<file path="src/rtl/alu_sequencer_pkg.sv">
// alu_sequencer_pkg: shared op codes, ALU mode constants and FSM state encoding
package alu_sequencer_pkg;
  localparam int W = 8;
  localparam int NW = 4;
  typedef enum logic [2:0] {
    OP_ADD  = 3'd0,
    OP_SUB  = 3'd1,
    OP_AND  = 3'd2,
    OP_OR   = 3'd3,
    OP_XOR  = 3'd4,
    OP_NAND = 3'd5,
    OP_NOR  = 3'd6,
    OP_NOT  = 3'd7
  } op_t;
  typedef enum logic [3:0] {
    MODE_ADC  = 4'b0001,
    MODE_SBC  = 4'b0011,
    MODE_AND  = 4'b0101,
    MODE_OR   = 4'b0110,
    MODE_NOT  = 4'b0111,
    MODE_XOR  = 4'b1000,
    MODE_NAND = 4'b1001,
    MODE_NOR  = 4'b1010,
    MODE_IDLE = 4'b1111
  } mode_t;
  typedef enum logic [1:0] {
    S_IDLE = 2'd0,
    S_LO   = 2'd1,
    S_HI   = 2'd2,
    S_DONE = 2'd3
  } state_t;
  function automatic mode_t mode_of(op_t op);
    return op == OP_ADD  ? MODE_ADC  :
           op == OP_SUB  ? MODE_SBC  :
           op == OP_AND  ? MODE_AND  :
           op == OP_OR   ? MODE_OR   :
           op == OP_XOR  ? MODE_XOR  :
           op == OP_NAND ? MODE_NAND :
           op == OP_NOR  ? MODE_NOR  : MODE_NOT;
  endfunction
endpackage

</file>
<file path="src/rtl/alu_sequencer_if.sv">
// alu_sequencer_if: request/result handshake plus the nibble bus to the external ALU
interface alu_sequencer_if;
  import alu_sequencer_pkg::*;
  logic          op_valid;
  logic          op_ready;
  logic [2:0]    op_code;
  logic [W-1:0]  op_a;
  logic [W-1:0]  op_b;
  logic [NW-1:0] alu_a;
  logic [NW-1:0] alu_b;
  logic [3:0]    alu_mode;
  logic          alu_carry_f;
  logic          alu_borrow_f;
  logic [NW-1:0] alu_c;
  logic [3:0]    alu_flags;
  logic          res_valid;
  logic          res_ready;
  logic [W-1:0]  res_data;
  logic          res_cf;
  logic          res_zero;
  modport master (
    output op_valid, op_code, op_a, op_b, res_ready, alu_c, alu_flags,
    input  op_ready, alu_a, alu_b, alu_mode, alu_carry_f, alu_borrow_f,
           res_valid, res_data, res_cf, res_zero
  );
  modport slave (
    input  op_valid, op_code, op_a, op_b, res_ready, alu_c, alu_flags,
    output op_ready, alu_a, alu_b, alu_mode, alu_carry_f, alu_borrow_f,
           res_valid, res_data, res_cf, res_zero
  );
endinterface

</file>
<file path="src/rtl/alu_sequencer.sv">
// alu_sequencer: runs an 8-bit operation as two nibble passes through an external 4-bit ALU
module alu_sequencer
  import alu_sequencer_pkg::*;
(
  input logic clk,
  input logic rst,
  alu_sequencer_if.slave bus
);
  state_t state;
  op_t code;
  logic [W-1:0] a, b, data;
  logic cb, zlo, cf, zero, is_add, is_sub, hi, run, flag_cb;
  assign is_add = code == OP_ADD;
  assign is_sub = code == OP_SUB;
  assign hi = state == S_HI;
  assign run = state == S_LO || hi;
  assign flag_cb = is_add ? bus.alu_flags[0] : is_sub ? bus.alu_flags[1] : 1'b0;
  // Sequence IDLE -> LO -> HI -> DONE, assembling the result one nibble per pass
  always_ff @(posedge clk) begin
    if (rst) begin
      state <= S_IDLE;
      code <= OP_ADD;
      a <= '0;
      b <= '0;
      cb <= 1'b0;
      zlo <= 1'b0;
      data <= '0;
      cf <= 1'b0;
      zero <= 1'b0;
    end else begin
      case (state)
        S_IDLE: if (bus.op_valid) begin
          state <= S_LO;
          code <= op_t'(bus.op_code);
          a <= bus.op_a;
          b <= bus.op_b;
        end
        S_LO: begin
          data[3:0] <= bus.alu_c;
          cb <= flag_cb;
          zlo <= bus.alu_flags[2];
          state <= S_HI;
        end
        S_HI: begin
          data[7:4] <= bus.alu_c;
          cf <= flag_cb;
          zero <= zlo & bus.alu_flags[2];
          state <= S_DONE;
        end
        default: if (bus.res_ready) state <= S_IDLE;
      endcase
    end
  end
  assign bus.op_ready = state == S_IDLE;
  assign bus.res_valid = state == S_DONE;
  assign bus.res_data = data;
  assign bus.res_cf = cf;
  assign bus.res_zero = zero;
  assign bus.alu_mode = run ? mode_of(code) : MODE_IDLE;
  assign bus.alu_a = run ? (hi ? a[7:4] : a[3:0]) : 4'h0;
  assign bus.alu_b = run && code != OP_NOT ? (hi ? b[7:4] : b[3:0]) : 4'h0;
  assign bus.alu_carry_f = hi && is_add && cb;
  assign bus.alu_borrow_f = hi && is_sub && cb;
endmodule

</file>
<file path="src/flat_wrapper.sv">
// flat-port wrapper written by rule: the top's interface ports become plain ports
module alu_sequencer_flat import alu_sequencer_pkg::*;
  (clk, rst, bus_op_valid, bus_op_code, bus_op_a, bus_op_b, bus_res_ready, bus_alu_c, bus_alu_flags, bus_op_ready, bus_alu_a, bus_alu_b, bus_alu_mode, bus_alu_carry_f, bus_alu_borrow_f, bus_res_valid, bus_res_data, bus_res_cf, bus_res_zero);
  alu_sequencer_if bus_i ();
  input logic clk;
  input logic rst;
  input wire logic [$bits(bus_i.op_valid)-1:0] bus_op_valid;
  input wire logic [$bits(bus_i.op_code)-1:0] bus_op_code;
  input wire logic [$bits(bus_i.op_a)-1:0] bus_op_a;
  input wire logic [$bits(bus_i.op_b)-1:0] bus_op_b;
  input wire logic [$bits(bus_i.res_ready)-1:0] bus_res_ready;
  input wire logic [$bits(bus_i.alu_c)-1:0] bus_alu_c;
  input wire logic [$bits(bus_i.alu_flags)-1:0] bus_alu_flags;
  output wire logic [$bits(bus_i.op_ready)-1:0] bus_op_ready;
  output wire logic [$bits(bus_i.alu_a)-1:0] bus_alu_a;
  output wire logic [$bits(bus_i.alu_b)-1:0] bus_alu_b;
  output wire logic [$bits(bus_i.alu_mode)-1:0] bus_alu_mode;
  output wire logic [$bits(bus_i.alu_carry_f)-1:0] bus_alu_carry_f;
  output wire logic [$bits(bus_i.alu_borrow_f)-1:0] bus_alu_borrow_f;
  output wire logic [$bits(bus_i.res_valid)-1:0] bus_res_valid;
  output wire logic [$bits(bus_i.res_data)-1:0] bus_res_data;
  output wire logic [$bits(bus_i.res_cf)-1:0] bus_res_cf;
  output wire logic [$bits(bus_i.res_zero)-1:0] bus_res_zero;
  assign bus_i.op_valid = bus_op_valid;
  assign bus_i.op_code = bus_op_code;
  assign bus_i.op_a = bus_op_a;
  assign bus_i.op_b = bus_op_b;
  assign bus_i.res_ready = bus_res_ready;
  assign bus_i.alu_c = bus_alu_c;
  assign bus_i.alu_flags = bus_alu_flags;
  assign bus_op_ready = bus_i.op_ready;
  assign bus_alu_a = bus_i.alu_a;
  assign bus_alu_b = bus_i.alu_b;
  assign bus_alu_mode = bus_i.alu_mode;
  assign bus_alu_carry_f = bus_i.alu_carry_f;
  assign bus_alu_borrow_f = bus_i.alu_borrow_f;
  assign bus_res_valid = bus_i.res_valid;
  assign bus_res_data = bus_i.res_data;
  assign bus_res_cf = bus_i.res_cf;
  assign bus_res_zero = bus_i.res_zero;
  alu_sequencer u_core (.clk(clk), .rst(rst), .bus(bus_i));
endmodule
</file>
<file path="config.mk">
export PLATFORM = asap7
export DESIGN_NAME = alu_sequencer_flat
export DESIGN_NICKNAME = d
export VERILOG_FILES = /design/src/rtl/alu_sequencer_pkg.sv /design/src/rtl/alu_sequencer_if.sv /design/src/rtl/alu_sequencer.sv /design/src/flat_wrapper.sv
export SDC_FILE = /design/constraint.sdc
export NUM_CORES = 1
export LEC_CHECK = 0
export BUFFER_PORTS_ARGS = -buffer_cell BUFx2_ASAP7_75t_R
export CAP_MARGIN = 20
export CORE_MARGIN = 1
export CORE_UTILIZATION = 40
export CORNER = BC
export CTS_CLUSTER_DIAMETER = 20
export DETAILED_ROUTE_END_ITERATION = 10
export GPL_TIMING_DRIVEN = 0
export PLACE_DENSITY = 0.64
export SYNTH_ARGS = -nofsm -noshare
export SYNTH_HDL_FRONTEND = slang
export SYNTH_SLANG_ARGS = --single-unit
</file>
<file path="constraint.sdc">
# times in ps, capacitances in fF
create_clock -name clk -period 208 [get_ports clk]
set_input_delay 10.4 -clock clk [delete_from_list [all_inputs] [get_ports clk]]
set_output_delay 10.4 -clock clk [all_outputs]
set_load 1 [all_outputs]
</file>
<file path="asap7_excerpts/config.mk">
# From asap7/config.mk (excerpt)
# The design's config.mk overrides what is set with ?=.
export DONT_USE_CELLS          = *x1p*_ASAP7* *xp*_ASAP7*
export DONT_USE_CELLS          += SDF* ICG*
export PLACE_DENSITY ?= 0.60
export MIN_ROUTING_LAYER       ?= M2
export MIN_CLK_ROUTING_LAYER   ?= M4
export MAX_ROUTING_LAYER       ?= M7
</file>
<file path="asap7_excerpts/tech.lef">
# From asap7/lef/asap7_tech_1x_201209.lef (excerpt)
LAYER M2
  TYPE ROUTING ;
  DIRECTION HORIZONTAL ;
  WIDTH 0.018 ;
  PITCH 0.045 0.036 ;
END M2
LAYER M3
  TYPE ROUTING ;
  DIRECTION VERTICAL ;
  PITCH 0.036 ;
  WIDTH 0.018 ;
END M3
LAYER M4
  TYPE ROUTING ;
  DIRECTION HORIZONTAL ;
  PITCH 0.048 ;
  WIDTH 0.024 ;
END M4
LAYER M5
  TYPE ROUTING ;
  DIRECTION VERTICAL ;
  PITCH 0.048 ;
  WIDTH 0.024 ;
END M5
LAYER M6
  TYPE ROUTING ;
  DIRECTION HORIZONTAL ;
  PITCH 0.064 ;
  WIDTH 0.032 ;
END M6
LAYER M7
  TYPE ROUTING ;
  DIRECTION VERTICAL ;
  PITCH 0.064 ;
  WIDTH 0.032 ;
  TYPE ROUTING ;
  DIRECTION VERTICAL ;
END M7
# From asap7/lef/asap7sc7p5t_28_R_1x_220121a.lef (excerpt)
SITE asap7sc7p5t
  CLASS CORE ;
  SIZE 0.054 BY 0.270 ;
END asap7sc7p5t
</file>
<file path="asap7_excerpts/setRC.tcl">
# From asap7/setRC.tcl (excerpt)
# Resistance in kohm and capacitance in fF, per um of wire. Final timing uses extracted values instead.
set_layer_rc -layer M2 -resistance 4.62311E-02 -capacitance 1.84542E-01
set_layer_rc -layer M3 -resistance 3.63251E-02 -capacitance 1.53955E-01
set_layer_rc -layer M4 -resistance 2.03083E-02 -capacitance 1.89434E-01
set_layer_rc -layer M5 -resistance 1.93005E-02 -capacitance 1.71593E-01
set_layer_rc -layer M6 -resistance 1.18619E-02 -capacitance 1.76146E-01
set_layer_rc -layer M7 -resistance 1.25311E-02 -capacitance 1.47030E-01
set_wire_rc -signal -resistance 3.23151E-02 -capacitance 1.73323E-01
set_wire_rc -clock -resistance 5.13971E-02 -capacitance 1.44549E-01
</file>
<file path="asap7_excerpts/cells.lib">
/* Excerpt of the cell library that the flow read, with its values unchanged. Cells: for some kinds
   of gate, the type with the most instances after synthesis (run 1). It also covers part of the
   worst setup path after layout (run 1). Delay tables are given for some arcs of that path. Units
   and nominal conditions, the same in each file, are given once. Everything else is left out. */
/* asap7/lib/NLDM/asap7sc7p5t_OA_RVT_FF_nldm_211120.lib.gz */
library (asap7sc7p5t_OA_RVT_FF_nldm_211120) {
  delay_model : table_lookup;
  capacitive_load_unit (1,ff);
  leakage_power_unit : "1pW";
  time_unit : "1ps";
  voltage_unit : "1V";
  nom_temperature : 0;
  nom_voltage : 0.77;
  operating_conditions (PVT_0P77V_0C) {
    process : 1;
    temperature : 0;
    voltage : 0.77;
  }
  cell (OA211x2_ASAP7_75t_R) {
    area : 0.11664;
    leakage_power () {
      value : 109.87;
    }
    pin (Y) {
      direction : output;
      function : "(A1 * B * C) + (A2 * B * C)";
    }
    pin (A1) {
      direction : input;
      capacitance : 0.541166;
    }
    pin (A2) {
      direction : input;
      capacitance : 0.570419;
    }
    pin (B) {
      direction : input;
      capacitance : 0.437017;
    }
    pin (C) {
      direction : input;
      capacitance : 0.447261;
    }
  }
}
/* asap7/lib/NLDM/asap7sc7p5t_SIMPLE_RVT_FF_nldm_211120.lib.gz */
library (asap7sc7p5t_SIMPLE_RVT_FF_nldm_250407) {
  lu_table_template (delay_template_7x7) {
    variable_1 : input_net_transition;
    variable_2 : total_output_net_capacitance;
  }
  cell (NAND2x1_ASAP7_75t_R) {
    area : 0.08748;
    cell_leakage_power : 73.0228;
    leakage_power () {
      value : 73.0228;
    }
    pin (Y) {
      direction : output;
      function : "(!A) + (!B)";
    }
    pin (A) {
      direction : input;
      capacitance : 1.07898;
    }
    pin (B) {
      direction : input;
      capacitance : 1.08055;
    }
  }
  cell (NAND2x2_ASAP7_75t_R) {
    area : 0.1458;
    pin (Y) {
      direction : output;
      function : "(!A) + (!B)";
      timing () {
        related_pin : "B";
        timing_sense : negative_unate;
        timing_type : combinational;
        cell_fall (delay_template_7x7) {
          index_1 ("5, 10, 20, 40, 80, 160, 320");
          index_2 ("1.44, 2.88, 5.76, 11.52, 23.04, 46.08, 92.16");
          values ( \
            "5.19586, 6.74077, 9.7204, 15.5943, 27.2733, 50.5912, 97.2108", \
            "6.33679, 8.18775, 11.2237, 17.1119, 28.8092, 52.1383, 98.758", \
            "7.66387, 10.1078, 13.9841, 20.1783, 31.9038, 55.2383, 101.869", \
            "9.16517, 12.4305, 17.5801, 25.558, 38.0818, 61.4642, 108.167", \
            "10.6479, 14.888, 21.7986, 32.4248, 48.6971, 73.8867, 120.57", \
            "11.4928, 17.1735, 26.2761, 40.5253, 62.1803, 94.8745, 145.462", \
            "10.3385, 17.9382, 30.049, 48.7805, 77.8976, 121.511, 187.362" \
          );
        }
      }
    }
    pin (A) {
      direction : input;
      capacitance : 2.09909;
    }
    pin (B) {
      direction : input;
      capacitance : 2.22176;
    }
  }
}
/* asap7/lib/NLDM/asap7sc7p5t_SEQ_RVT_FF_nldm_220123.lib */
library (asap7sc7p5t_SEQ_RVT_FF_nldm_220123) {
  lu_table_template (delay_template_7x7) {
    variable_1 : input_net_transition;
    variable_2 : total_output_net_capacitance;
  }
  cell (DFFHQNx1_ASAP7_75t_R) {
    area : 0.2916;
    leakage_power () {
      value : 150.698;
    }
    pin (QN) {
      direction : output;
      function : "IQN";
      timing () {
        related_pin : "CLK";
        timing_sense : non_unate;
        timing_type : rising_edge;
        cell_fall (delay_template_7x7) {
          index_1 ("5, 10, 20, 40, 80, 160, 320");
          index_2 ("0.72, 1.44, 2.88, 5.76, 11.52, 23.04, 46.08");
          values ( \
            "32.221, 35.789, 41.5655, 50.4255, 65.2031, 92.4605, 145.878", \
            "33.746, 37.3171, 43.095, 51.954, 66.7169, 93.9906, 147.409", \
            "36.461, 40.0331, 45.8049, 54.6668, 69.46, 96.7046, 150.123", \
            "40.3932, 43.9543, 49.7248, 58.5865, 73.3693, 100.627, 154.045", \
            "45.564, 49.1282, 54.8955, 63.7651, 78.5317, 105.809, 159.231", \
            "52.3004, 55.8437, 61.6145, 70.4879, 85.2735, 112.537, 165.966", \
            "60.604, 64.1543, 69.9242, 78.7897, 93.5819, 120.861, 174.31" \
          );
        }
      }
    }
    pin (CLK) {
      direction : input;
      capacitance : 0.52201;
    }
    pin (D) {
      direction : input;
      capacitance : 0.62135;
    }
    ff (IQN,IQNN) {
      clocked_on : "CLK";
      next_state : "!D";
    }
  }
}
</file>
# After elaboration in Yosys (flattened, before gate mapping)
# Cells that the tools add are included.
[op_classes] add_sub_neg=0 n_mul=0 div=0 order_cmp=0 eq_ne=11 shifts=0 n_mux=17 n_bitwise=1 n_reduce_logical=11
[ops] cell="$mux W4" count=12
[ops] cell="$eq A3 B3 Y1 const B" count=3
[ops] cell="$eq A3 B2 Y1 const B" count=2
[ops] cell="$pmux W2 S3" count=1
[ops] cell="$logic_and A1 B1 Y1" count=5
[ops] cell="$eq A2 B2 Y1 const B" count=2
[ops] cell="$mux W2" count=2
[ops] cell="$reduce_and A2 Y1" count=2
[ops] cell="$reduce_bool A4 Y1" count=1
[ops] cell="$eq A3 B1 Y1 const B" count=1
[ops] cell="$logic_not A3 Y1" count=1
[ops] cell="$ne A3 B3 Y1 const B" count=1
[ops] cell="$eq A2 B1 Y1 const B" count=1
[ops] cell="$logic_not A2 Y1" count=1
[ops] cell="$mux W1" count=2
[ops] cell="$ne A2 B2 Y1 const B" count=1
[ops] cell="$and A1 B1 Y1" count=1
[ops] cell="$logic_or A1 B1 Y1" count=1
[totals] register_bits=33 latch_bits=0 ram_bits=0 rom_bits=0 input_bits=31 output_inout_bits=26 elab_cells=50 n_memories=0

# Depth between registers and ports, before layout
# Gate-level depths: netlist (run 1).
[depth] depth_word=9 depth_mapped=6 ltp_nobuf=4

# Least setup slack after synthesis (run 1)
# No wires, ideal clock.
[synth_timing] path_type="register to register" from="register u_core.state[1]" to="register u_core.b[1]" arrival_time_ps=141.9 slack_ps=56.0 path_stages_with_launch=6 path_buffers=1 synth_period_minus_slack_ps=152.0 cell_sequence="DFFHQNx1 > AND2x4 > NAND2x2 > BUFx3 > NAND2x1 > OA211x2"
[synth_via] elab_chain_len=2
[synth_lines] element="from (decl)" line="alu_sequencer.sv:9" source="state_t state;"
[synth_lines] element="from (signal assigned)" line="alu_sequencer.sv:21" source="state <= S_IDLE;"
[synth_lines] element="from (signal assigned)" line="alu_sequencer.sv:33" source="state <= S_LO;"
[synth_lines] element="from (signal assigned)" line="alu_sequencer.sv:42" source="state <= S_HI;"
[synth_lines] element="$logic_not A2 Y1"
[synth_lines] element="via bus_op_ready" line="flat_wrapper.sv:14" source="output wire logic [$bits(bus_i.op_ready)-1:0] bus_op_ready;"
[synth_lines] element="$reduce_and A2 Y1 (no line)"
[synth_lines] element="to (signal assigned)" line="alu_sequencer.sv:36" source="b <= bus.op_b;"
[synth_lines] element="to (decl)" line="alu_sequencer.sv:11" source="logic [W-1:0] a, b, data;"
# The timed path passes the listed nets, and every way through them passes these cells.
# A chain may end at the register's enable or synchronous reset.

# Worst setup path in the final report (run 1)
[layout_timing] from="register u_core.state[0]" to="output port bus_alu_b[1]"
[layout_via] elab_chain_len=4
[layout_lines] element="$eq A2 B1 Y1 / $eq A2 B2 Y1 (equally long branches)" line="alu_sequencer.sv:16, alu_sequencer.sv:15"
[layout_lines] element="$logic_or A1 B1 Y1" line="alu_sequencer.sv:16" source="assign run = state == S_LO || hi;"
[layout_lines] element="$logic_and A1 B1 Y1" line="alu_sequencer.sv:61" source="assign bus.alu_b = run && code != OP_NOT ? (hi ? b[7:4] : b[3:0]) : 4'h0;"
[layout_lines] element="$mux W4 (*)" line="alu_sequencer.sv:61"
[layout_lines] element="to (decl)" line="flat_wrapper.sv:16" source="output wire logic [$bits(bus_i.alu_b)-1:0] bus_alu_b;"
# Mark *: on every way between the ends. The rest lies on a longest branch, timed or not.

# Use of the excerpt's cells after synthesis (run 1)
[synth_cells_by_type] cell="DFFHQNx1" count=33 area_um2=9.623
[synth_cells_by_type] cell="OA211x2" count=28 area_um2=3.266
[synth_cells_by_type] cell="NAND2x1" count=22 area_um2=1.925
[synth_cells_by_type] cell="NAND2x2" count=1 area_um2=0.146
[synth_cells_by_type] cell="other types (18)" count=86 area_um2=7.640
[synth_cells_by_type] cell="total" count=170 area_um2=22.599

# Worst setup path after layout (run 1), arc by arc
# With extracted wires. A load is pins plus wire; the timer also models wire resistance, so a delay can differ from the table's value at that load.
[layout_launch] path_type="register to output" launch_clock_arrival_ps=36.8
[layout_arcs] cell="DFFHQNx1" arc="CLK -> QN" edges="rise -> fall" input_wire_delay_ps=0.0 input_transition_ps=21.7 load_cap_fF=1.35 cell_delay_ps=39.9 t_out_ps=76.6
[layout_arcs] cell="BUFx6f" arc="A -> Y" edges="fall -> fall" input_wire_delay_ps=0.0 input_transition_ps=16.7 load_cap_fF=10.56 cell_delay_ps=18.3 t_out_ps=95.0
[layout_arcs] cell="INVx2" arc="A -> Y" edges="fall -> rise" input_wire_delay_ps=2.3 input_transition_ps=15.6 load_cap_fF=4.35 cell_delay_ps=12.1 t_out_ps=109.4
[layout_arcs] cell="NAND2x2" arc="B -> Y" edges="rise -> fall" input_wire_delay_ps=0.4 input_transition_ps=16.9 load_cap_fF=5.13 cell_delay_ps=12.1 t_out_ps=121.8
[layout_arcs] cell="AO32x2" arc="B2 -> Y" edges="fall -> fall" input_wire_delay_ps=0.8 input_transition_ps=17.4 load_cap_fF=4.65 cell_delay_ps=35.1 t_out_ps=157.7
[layout_arcs] cell="AOI211x1" arc="B -> Y" edges="fall -> rise" input_wire_delay_ps=0.6 input_transition_ps=19.5 load_cap_fF=0.86 cell_delay_ps=12.9 t_out_ps=171.2
[layout_arcs] cell="BUFx2" arc="A -> Y" edges="rise -> rise" input_wire_delay_ps=0.1 input_transition_ps=16.4 load_cap_fF=1.17 cell_delay_ps=15.7 t_out_ps=187.0
[layout_capture] arrival_time_ps=187.1 t_required_ps=197.6 slack_ps=10.5

==> results by group, run 1 <==
Clock tree
  • Inserted Clock Buffers: 5
  • Clock Latency Late Sink: 37 ps
  • Root Driver: BUFx2
  • CTS tree: built
  • Max Root-Sink Buffers: 2
  • Clock transition at path regs: 22 ps
  • H-Tree Depth: 2
  • CTS Sinks: 33

Worst setup path
  • Arrival time of the worst setup path: 187 ps
  • Flop2flop setup slack: 39 ps
  • R2R Path Start: u_core.state[1]$_SDFFE_PP0P_
  • Max incr delay on CP: 40 ps
  • Crit path required time: 198 ps
  • Critical Path Fanout Max: 9
  • Worst R2R Path Depth: 5
  • WS Path Type: reg2out
  • Crit start category: flop
  • CP endpoint kind: output pin
  • Worst reg2reg endpoint: u_core.a[0]$_SDFFE_PP0P_
  • Critical-path top delay cell: DFFHQNx1
  • Worst-path cell chain: BUFx6f, INVx2, NAND2x2, AO32x2, AOI211x1, BUFx2

Logic synthesis
  • Area leader, netlist: DFFHQNx1
  • Syn Nets: 201
  • Post-synth top area share: 0.4258
  • FFs w/ async S/R, synth: 0
  • Yosys warnings: 1
  • Syn avg cell area: 0.1329 um^2
  • Post-synthesis register bit count: 33
  • Post-synth top cells: DFFHQNx1 (33), OA211x2 (28), NAND2x1 (22)
  • Cell with the most instances after synthesis: DFFHQNx1
  • Sequential fraction of the synthesis area: 0.4258
  • Syn Inst Count: 170
  • Largest cells by area after synthesis: DFFHQNx1 (43%), OA211x2 (14%), NAND2x1 (8.5%), AO21x1 (5.8%), INVx1 (3.7%)
  • Unique masters post-synth: 22
  • Mapped Area: 22.60 um^2
  • Most used DFF post-synth: DFFHQNx1

Status
  • Status: complete, no violations

Power
  • Clock power share: 0.219
  • Power Internal: 413.7 uW
  • Combinational Power Share: 0.295
  • Seq pwr share: 0.486
  • Sw power: 174.0 uW
  • Total power draw: 587.7 uW
  • Maximum VDD drop: 0.003187 V
  • Pwr dens: 18,930 nW/um^2
  • Sw frac: 0.2961
  • Leakage power total: 0.01857 uW

Drt
  • Wire per inst: 1.568 um
  • Routed WL: 494 um
  • Routed Antenna Nets: 0
  • M4 Routed Length: 49 um
  • Residual DRC: 0
  • TritonRoute pass-1 iters: 2
  • Starting DRC count in detailed routing: 30
  • M2 Wirelength: 200 um
  • Overall via count from detail_route: 1,866
  • Vias/cell: 5.924
  • Wire length on M3: 219 um

GRT
  • First-pass GRT wire length: 809 um
  • Largest net degree at the start of global routing: 11
  • Vias in the first global route: 1,823
  • All-Layer GR Usage: 0.07227
  • Remaining global-route overflow: 0

Worst hold path
  • Hold Crit Endpoint: u_core.cb$_SDFFE_PP0P_
  • Hold path cells: 4
  • Worst hold start: bus_alu_flags[1]
  • Worst hold path type: in2reg

Floorplanning
  • Core box area: 54.33 um^2
  • Die width: 9.516 um
  • Cell row count: 27
  • Die area: 90.55 um^2
  • Chip height: 9.516 um
  • I/O pins: 57
  • Initial core utilization: 0.4160

Timing
  • Final hold viol count: 0
  • Fin crit share: 0.9493
  • RSZ-0062 raised after global routing: no
  • Max-slew headroom: 0.8793
  • Final setup viols: 0
  • Fmax: 5064 MHz
  • Crit path time final: 197.5 ps
  • Transition time of the tightest slew-check pin: 38.62 ps
  • Setup TNS: 0 ps
  • Clock Skews: 2.820 ps
  • Final slew viol count: 0

Finish
  • Antenna cells: 0
  • P&R area growth vs syn: 37.42%
  • Share of layout cells above drive strength 1: 0.5709
  • Post-route design area: 31.06 um^2
  • Nets: 292

Place
  • Final Wtd Congestion: 0.5074
  • PortBufs: 54
  • Placed cell area: 28.11 um^2
  • Post-DP HPWL: 361.7 um

Job
  • Maxcap violations: 0
[final cells by class]
type / count / area (um^2)
Fill cell: 321 / 23.27
Multi-Input combinational cell: 105 / 11.15
Sequential cell: 33 / 9.637
Timing Repair Buffer: 84 / 6.138
Tap cell: 54 / 1.575
Buffer: 13 / 1.137
Inverter: 19 / 0.8602
Clock buffer: 7 / 0.5540
[power groups by stage]
stage                     clock network (uW)  logic [uW]  registers (uW)
after CTS                                131         172             286
after global placement                     0         158             295
after floorplan                            0         117             294
after global routing                     136         183             287
final                                    129         174             285
after detailed placement                   0         158             295
[critical path: cells and delay by family, from the launching register on]
family | cells | cell delay [ps]
AOI/OAI and AO/OA | 2 | 48
buffers and inverters | 3 | 46
DFF | 1 | 40
and+or+nand+nor | 1 | 12
[worst max path at each step]
stage                                      start                  endpoint  slack (ps)  cells after the start
floorplan           u_core.state[1]$_SDFFE_PP0P_  u_core.b[1]$_SDFFE_PP0P_          56                      5
global placement    u_core.state[1]$_SDFFE_PP0P_              bus_alu_b[0]          25                      5
detailed placement  u_core.state[1]$_SDFFE_PP0P_              bus_alu_b[1]          26                      5
CTS                 u_core.state[0]$_SDFFE_PP0P_              bus_alu_b[1]           3                      6
global route        u_core.state[0]$_SDFFE_PP0P_              bus_alu_b[1]           4                      6
finish              u_core.state[0]$_SDFFE_PP0P_              bus_alu_b[1]          11                      6
[stage by stage]
step,setup WS (ps),utilization,hold WS (ps),cells
6_report,10.54,0.5717,1.337,315
5_1_grt,3.663,0.5717,0.4399,315
4_1_cts,3.102,0.5695,0.2721,314
3_5_place_dp,25.79,0.5174,24.58,278
3_3_place_gp,25.30,0.5174,24.27,278
2_1_floorplan,56.02,-,13.28,170
[cell usage in the layout, fill, tap and decap left out, drive strengths merged]
master / instances
AND2: 6
AND3: 4
AND5: 1
AO21: 15
AO32: 1
AOI21: 4
AOI211: 4
BUF: 104
DFFHQN: 33
INV: 19
NAND2: 23
NOR2: 3
NOR3: 1
OA21: 4
OA211: 28
OAI22: 4
OR3: 6
OR4: 1
[cell families (layout without fill, tap and decap cells)]
family          Yosys count  count (layout)  share of synthesized area
compound gates           60              60                     0.3032
simple gates             45              45                     0.1845
flops                    33              33                     0.4258
buf+inv                  32             123                    0.08645
[registers in the layout (all words and copies together) (netlist names)]
name,cells
u_core.a,8
u_core.b,8
u_core.bus.res_cf,1
u_core.bus.res_data,8
u_core.bus.res_zero,1
u_core.cb,1
u_core.code,3
u_core.state,2
u_core.zlo,1
[routing by layer]
metal | up-vias | share of wire | track usage
M1 | 772 | - | -
M2 | 963 | 0.40 | 0.1560
M3 | 104 | 0.44 | 0.1362
M4 | 27 | 0.099 | 0.03445
M5 | 0 | 0.051 | 0.02783
M6 | 0 | 0 | 0
M7 | - | 0 | 0
[timing repair]
action,in CTS,in global routing
hold endpoints to repair,29,0
hold buffers,29,0
setup buffers,0,1
gates cloned,0,0
endpoints found under the setup margin,12,10
resized for setup,5,2
pin swaps,2,2
Power figures use the tool's default switching activity.
==> run 2: changes to the inputs <==
Settings changed: MAX_ROUTING_LAYER set to M5.
==> run 2 against run 1 <==
Compared with the run above:
- clock power is essentially flat
- clock skew is 0.12 ps lower
- first-iteration DRC count fell by 23%
- register-to-register slack barely moved
- die area unchanged
- combinational power is essentially flat
- fmax is 0.21% higher
- critical path type unchanged
- worst setup slack improved by 0.42 ps
- sequential cell count stayed put
- cell area unchanged
==> results by group, run 2 (synthesis results as in run 1) <==
Job
  • Maxcap violations: 0

Floorplanning
  • Die width: 9.516 um
  • Chip height: 9.516 um
  • Cell row count: 27
  • Die area: 90.55 um^2
  • I/O pins: 57
  • Core box area: 54.33 um^2
  • Initial core utilization: 0.4160

Drt
  • Routed Antenna Nets: 0
  • Wire per inst: 1.565 um
  • Residual DRC: 0
  • Wire length on M3: 221 um
  • Routed WL: 493 um
  • Vias/cell: 5.851
  • M2 Wirelength: 202 um
  • TritonRoute pass-1 iters: 3
  • M4 Routed Length: 47 um
  • Starting DRC count in detailed routing: 23
  • Overall via count from detail_route: 1,843

Timing
  • Final hold viol count: 0
  • Final slew viol count: 0
  • Fin crit share: 0.9473
  • Clock Skews: 2.696 ps
  • Setup TNS: 0 ps
  • RSZ-0062 raised after global routing: no
  • Crit path time final: 197.0 ps
  • Max-slew headroom: 0.8793
  • Fmax: 5075 MHz
  • Final setup viols: 0
  • Final WS setup: 10.97 ps
  • Transition time of the tightest slew-check pin: 38.63 ps

Finish
  • Antenna cells: 0
  • P&R area growth vs syn: 37.42%
  • Most common cell after layout, fill and taps aside: BUFx2
  • Nets: 292
  • Share of layout cells above drive strength 1: 0.5709
  • Most frequent cells in the layout: BUFx2 (97), DFFHQNx1 (32), OA211x2 (28)
  • Fillers: 321

GRT
  • Remaining global-route overflow: 0
  • All-Layer GR Usage: 0.09404
  • Largest net degree at the start of global routing: 11
  • Vias in the first global route: 1,818
  • First-pass GRT wire length: 808 um

Power
  • Maximum VDD drop: 0.003184 V
  • Leakage power total: 0.01857 uW
  • Pwr dens: 18,930 nW/um^2

Clock tree
  • CTS Sinks: 33
  • CTS tree: built
  • Clock transition at path regs: 22 ps
  • H-Tree Depth: 2
  • Inserted Clock Buffers: 5
  • Root Driver: BUFx2
  • Max Root-Sink Buffers: 2
  • Clock Latency Late Sink: 37 ps

Worst setup path
  • Crit start category: flop
  • Arrival time of the worst setup path: 187 ps
  • CP endpoint kind: output pin
  • Crit path required time: 198 ps
  • Critical Path Fanout Max: 9
  • Worst R2R Path Depth: 5
  • WS Path Type: reg2out

Worst hold path
  • Worst hold path type: in2reg
  • Hold path cells: 4

Place
  • PortBufs: 54
  • Post-DP HPWL: 361.7 um
  • DP Worst Slack: 25.74 ps
  • Final Wtd Congestion: 0.5569

Status
  • Status: complete, no violations
run 2: final cells by class:
type / instances / area [um^2] / share of cell area
timing repair buffer: 84 / 6.138 / 0.1977
inverter: 19 / 0.8602 / 0.02770
tap: 54 / 1.575 / 0.05070
buffer: 13 / 1.137 / 0.03662
clock buffer: 7 / 0.5540 / 0.01784
sequential: 33 / 9.637 / 0.3103
multi-input combinational: 105 / 11.15 / 0.3592
run 2: timing repair:
action / in CTS / in global routing
setup buffers: 0 / 1
endpoints found under the setup margin: 12 / 10
pin swaps: 2 / 2
gates resized for setup: 5 / 2
endpoints found under the hold margin: 29 / 0
hold buffers: 29 / 0
run 2: path summary, 6_finish.rpt:
kind                                      from                       end  slack [ps]
hold / removal                bus_alu_flags[1]    u_core.cb$_SDFFE_PP0P_           1
setup / recovery  u_core.state[0]$_SDFFE_PP0P_              bus_alu_b[1]          11
hold reg to reg         u_core.cb$_SDFFE_PP0P_    u_core.cb$_SDFFE_PP0P_          49
setup reg to reg  u_core.state[1]$_SDFFE_PP0P_  u_core.a[0]$_SDFFE_PP0P_          39
run 2: critical path, stage by stage, from the launching register on:
cell      delay (ps)
DFFHQNx1          40
BUFx6f            18
INVx2             12
NAND2x2           12
AO32x2            35
AOI211x1          13
BUFx2             16
run 2: layer usage:
metal,vias to the layer above,GRT usage,part of all wire
M2,956,0.1548,0.41
M5,0,0.02591,0.045
M3,88,0.1380,0.45
M6,0,-,0
M4,27,0.03491,0.095
M7,-,-,0
M1,772,-,-
run 2: metrics by stage:
step	cell area [um^2]	instances	total power, uW	hold WS (ps)	utilization
6_report	31.06	315	587.8	1.412	0.5717
3_5_place_dp	28.11	278	453.2	24.59	0.5174
5_1_grt	31.06	315	605.9	0.4508	0.5717
2_1_floorplan	22.60	170	410.6	13.28	-
3_3_place_gp	28.11	278	452.8	24.28	0.5174
4_1_cts	30.94	314	589.9	0.2698	0.5695
run 2: power breakdown:
part / leakage [uW] / switching (uW) / total [uW] / internal (uW)
Combinational: 0.0128 / 79.8 / 174 / 93.7
Sequential: 0.00538 / 15.5 / 285 / 270
Clock: 0.000348 / 78.8 / 129 / 50.1
Total: 0.0186 / 174 / 588 / 414
==> run 3: changes to the inputs <==
--- a/config.mk
+++ b/config.mk
@@ -6,5 +6,4 @@
 export NUM_CORES = 1
 export LEC_CHECK = 0
-export BUFFER_PORTS_ARGS = -buffer_cell BUFx2_ASAP7_75t_R
 export CAP_MARGIN = 20
 export CORE_MARGIN = 1
@@ -13,7 +12,9 @@
 export CTS_CLUSTER_DIAMETER = 20
 export DETAILED_ROUTE_END_ITERATION = 10
+export DONT_BUFFER_PORTS = 1
 export GPL_TIMING_DRIVEN = 0
 export MAX_ROUTING_LAYER = M5
-export PLACE_DENSITY = 0.64
+export PLACE_DENSITY = 0.55
+export SETUP_SLACK_MARGIN = 15.0
 export SYNTH_ARGS = -nofsm -noshare
 export SYNTH_HDL_FRONTEND = slang
==> constraint.sdc (replaced) <==
# times in ps, capacitances in fF
create_clock -name clk -period 208 [get_ports clk]
set_input_delay 41.6 -clock clk [delete_from_list [all_inputs] [get_ports clk]]
set_output_delay 41.6 -clock clk [all_outputs]
set_load 1 [all_outputs]
==> run 3 against run 2 <==
Compared with the run above:
- global-route usage shrank 0.46 points
- fmax down 3.4%
- sequential power about the same
- cell area shrank 11%
- worst setup slack worse by 7.0 ps
- total power grew 5.4%
- via count decreased by 11%
- critical path depth decreased by 1
- combinational power fell by 6%
- critical endpoint is now bus_alu_b[2]
==> results by group, run 3 (synthesis results as in run 1) <==
Status
  • Status: complete, no violations

Clock tree
  • Inserted Clock Buffers: 5
  • Clock transition at path regs: 25 ps
  • CTS tree: built
  • H-Tree Depth: 2
  • Clock Latency Late Sink: 38 ps
  • Max Root-Sink Buffers: 2
  • CTS Sinks: 33
  • Root Driver: BUFx2

Power
  • Leakage power total: 0.01780 uW
  • Pwr dens: 22,330 nW/um^2
  • Maximum VDD drop: 0.004057 V

Timing
  • Final slew viol count: 0
  • Transition time of the tightest slew-check pin: 32.76 ps
  • Fin crit share: 0.9807
  • Setup TNS: 0 ps
  • RSZ-0062 raised after global routing: yes
  • Final hold viol count: 0
  • Clock Skews: 2.963 ps
  • Fmax: 4902 MHz
  • Max-slew headroom: 0.8976
  • Crit path time final: 204.0 ps
  • Final setup viols: 0

Finish
  • Antenna cells: 0
  • P&R area growth vs syn: 22.77%
  • Nets: 233
  • Most common cell after layout, fill and taps aside: DFFHQNx1
  • Post-route design area: 27.75 um^2
  • Share of layout cells above drive strength 1: 0.4532
  • Core Util, Final: 0.5107
  • Most frequent cells in the layout: DFFHQNx1 (31), OA211x2 (28), BUFx3 (24)

Floorplanning
  • I/O pins: 57
  • Die area: 90.55 um^2
  • Cell row count: 27
  • Core box area: 54.33 um^2
  • Chip height: 9.516 um
  • Initial core utilization: 0.4160
  • Die width: 9.516 um

Place
  • Post-DP HPWL: 365.1 um
  • Final Wtd Congestion: 0.5449
  • Placed cell area: 24.17 um^2
  • PortBufs: 0

Drt
  • Residual DRC: 0
  • TritonRoute pass-1 iters: 3
  • Vias/cell: 6.397
  • Wire per inst: 1.965 um
  • Overall via count from detail_route: 1,644
  • Routed WL: 505 um
  • Starting DRC count in detailed routing: 18
  • Routed Antenna Nets: 0

Worst hold path
  • Hold path cells: 2
  • Worst hold path type: in2reg
  • Hold Crit Endpoint: u_core.state[0]$_SDFFE_PP0P_
  • Worst hold start: bus_op_valid

Worst setup path
  • Critical path buffer and inverter count: 2
  • Crit path required time: 166 ps
  • Worst-path cell chain: BUFx6f, INVx4, NAND2x2, AO32x2, AOI211x1
  • Critical path's top delay family: compound AO/OA/AOI/OAI gates
  • Crit start category: flop
  • Worst reg2reg endpoint: u_core.b[1]$_SDFFE_PP0P_
  • CP endpoint kind: output pin
  • Critical Path Fanout Max: 6
  • Critical-path top delay cell: DFFHQNx1
  • Worst R2R Path Depth: 7
  • Flop2flop setup slack: 25 ps
  • R2R Path Start: u_core.state[1]$_SDFFE_PP0P_
  • WS Path Type: reg2out
  • Arrival time of the worst setup path: 162 ps
  • Max incr delay on CP: 40 ps

Job
  • Maxcap violations: 0

GRT
  • Largest net degree at the start of global routing: 11
  • All-Layer GR Usage: 0.08944
  • First-pass GRT wire length: 756 um
  • Vias in the first global route: 1,567
  • Remaining global-route overflow: 0
[run 3: cell type report]
| type | count | area (um^2) |
|---|---|---|
| Fill cell | 307 | 26.58 |
| Clock buffer | 8 | 0.8311 |
| Inverter | 19 | 0.9040 |
| Sequential cell | 33 | 9.652 |
| Tap cell | 54 | 1.575 |
| Multi-Input combinational cell | 105 | 11.15 |
| Buffer | 13 | 1.268 |
| Timing Repair Buffer | 25 | 2.362 |
[run 3: metal layers]
layer,routed length (um),GRT usage
M2,187,0.1349
M3,228,0.1298
M4,43,0.03537
M5,45,0.03839
M6,0,-
M7,0,-
[run 3: worst max-delay path by stage]
stage	from	end	slack (ps)	cells after the start
floorplan	u_core.state[1]$_SDFFE_PP0P_	bus_alu_b[0]	28	4
global placement	u_core.state[1]$_SDFFE_PP0P_	bus_alu_b[3]	7	4
detailed placement	u_core.state[1]$_SDFFE_PP0P_	bus_alu_b[3]	7	4
CTS	u_core.state[0]$_SDFFE_PP0P_	bus_alu_b[3]	3	5
global route	u_core.state[0]$_SDFFE_PP0P_	bus_alu_b[3]	-2	5
finish	u_core.state[0]$_SDFFE_PP0P_	bus_alu_b[2]	4	5
[run 3: stage by stage]
stage | total power, uW | hold WS [ps] | instances | setup WS (ps)
2_1_floorplan | 410.6 | 44.12 | 170 | 27.54
3_3_place_gp | 423.2 | 45.38 | 224 | 7.325
3_5_place_dp | 424.5 | 46.13 | 224 | 6.835
4_1_cts | 602.6 | 2.827 | 243 | 2.634
5_1_grt | 635.9 | 1.978 | 257 | -1.962
6_report | 619.6 | 3.602 | 257 | 4.004
[run 3: timing repair]
item	CTS	global route
cloned	0	1
pin swaps	5	6
setup buffers	11	13
hold buffers	0	0
endpoints found under the setup margin	14	15
resized for setup	12	8
[run 3: power by group]
part	leakage (uW)	total [uW]	switching (uW)	internal, uW
Sequential	0.00542	285	14.9	270
Combinational	0.0118	164	77.2	86.4
Clock	0.000620	171	83.5	87.6
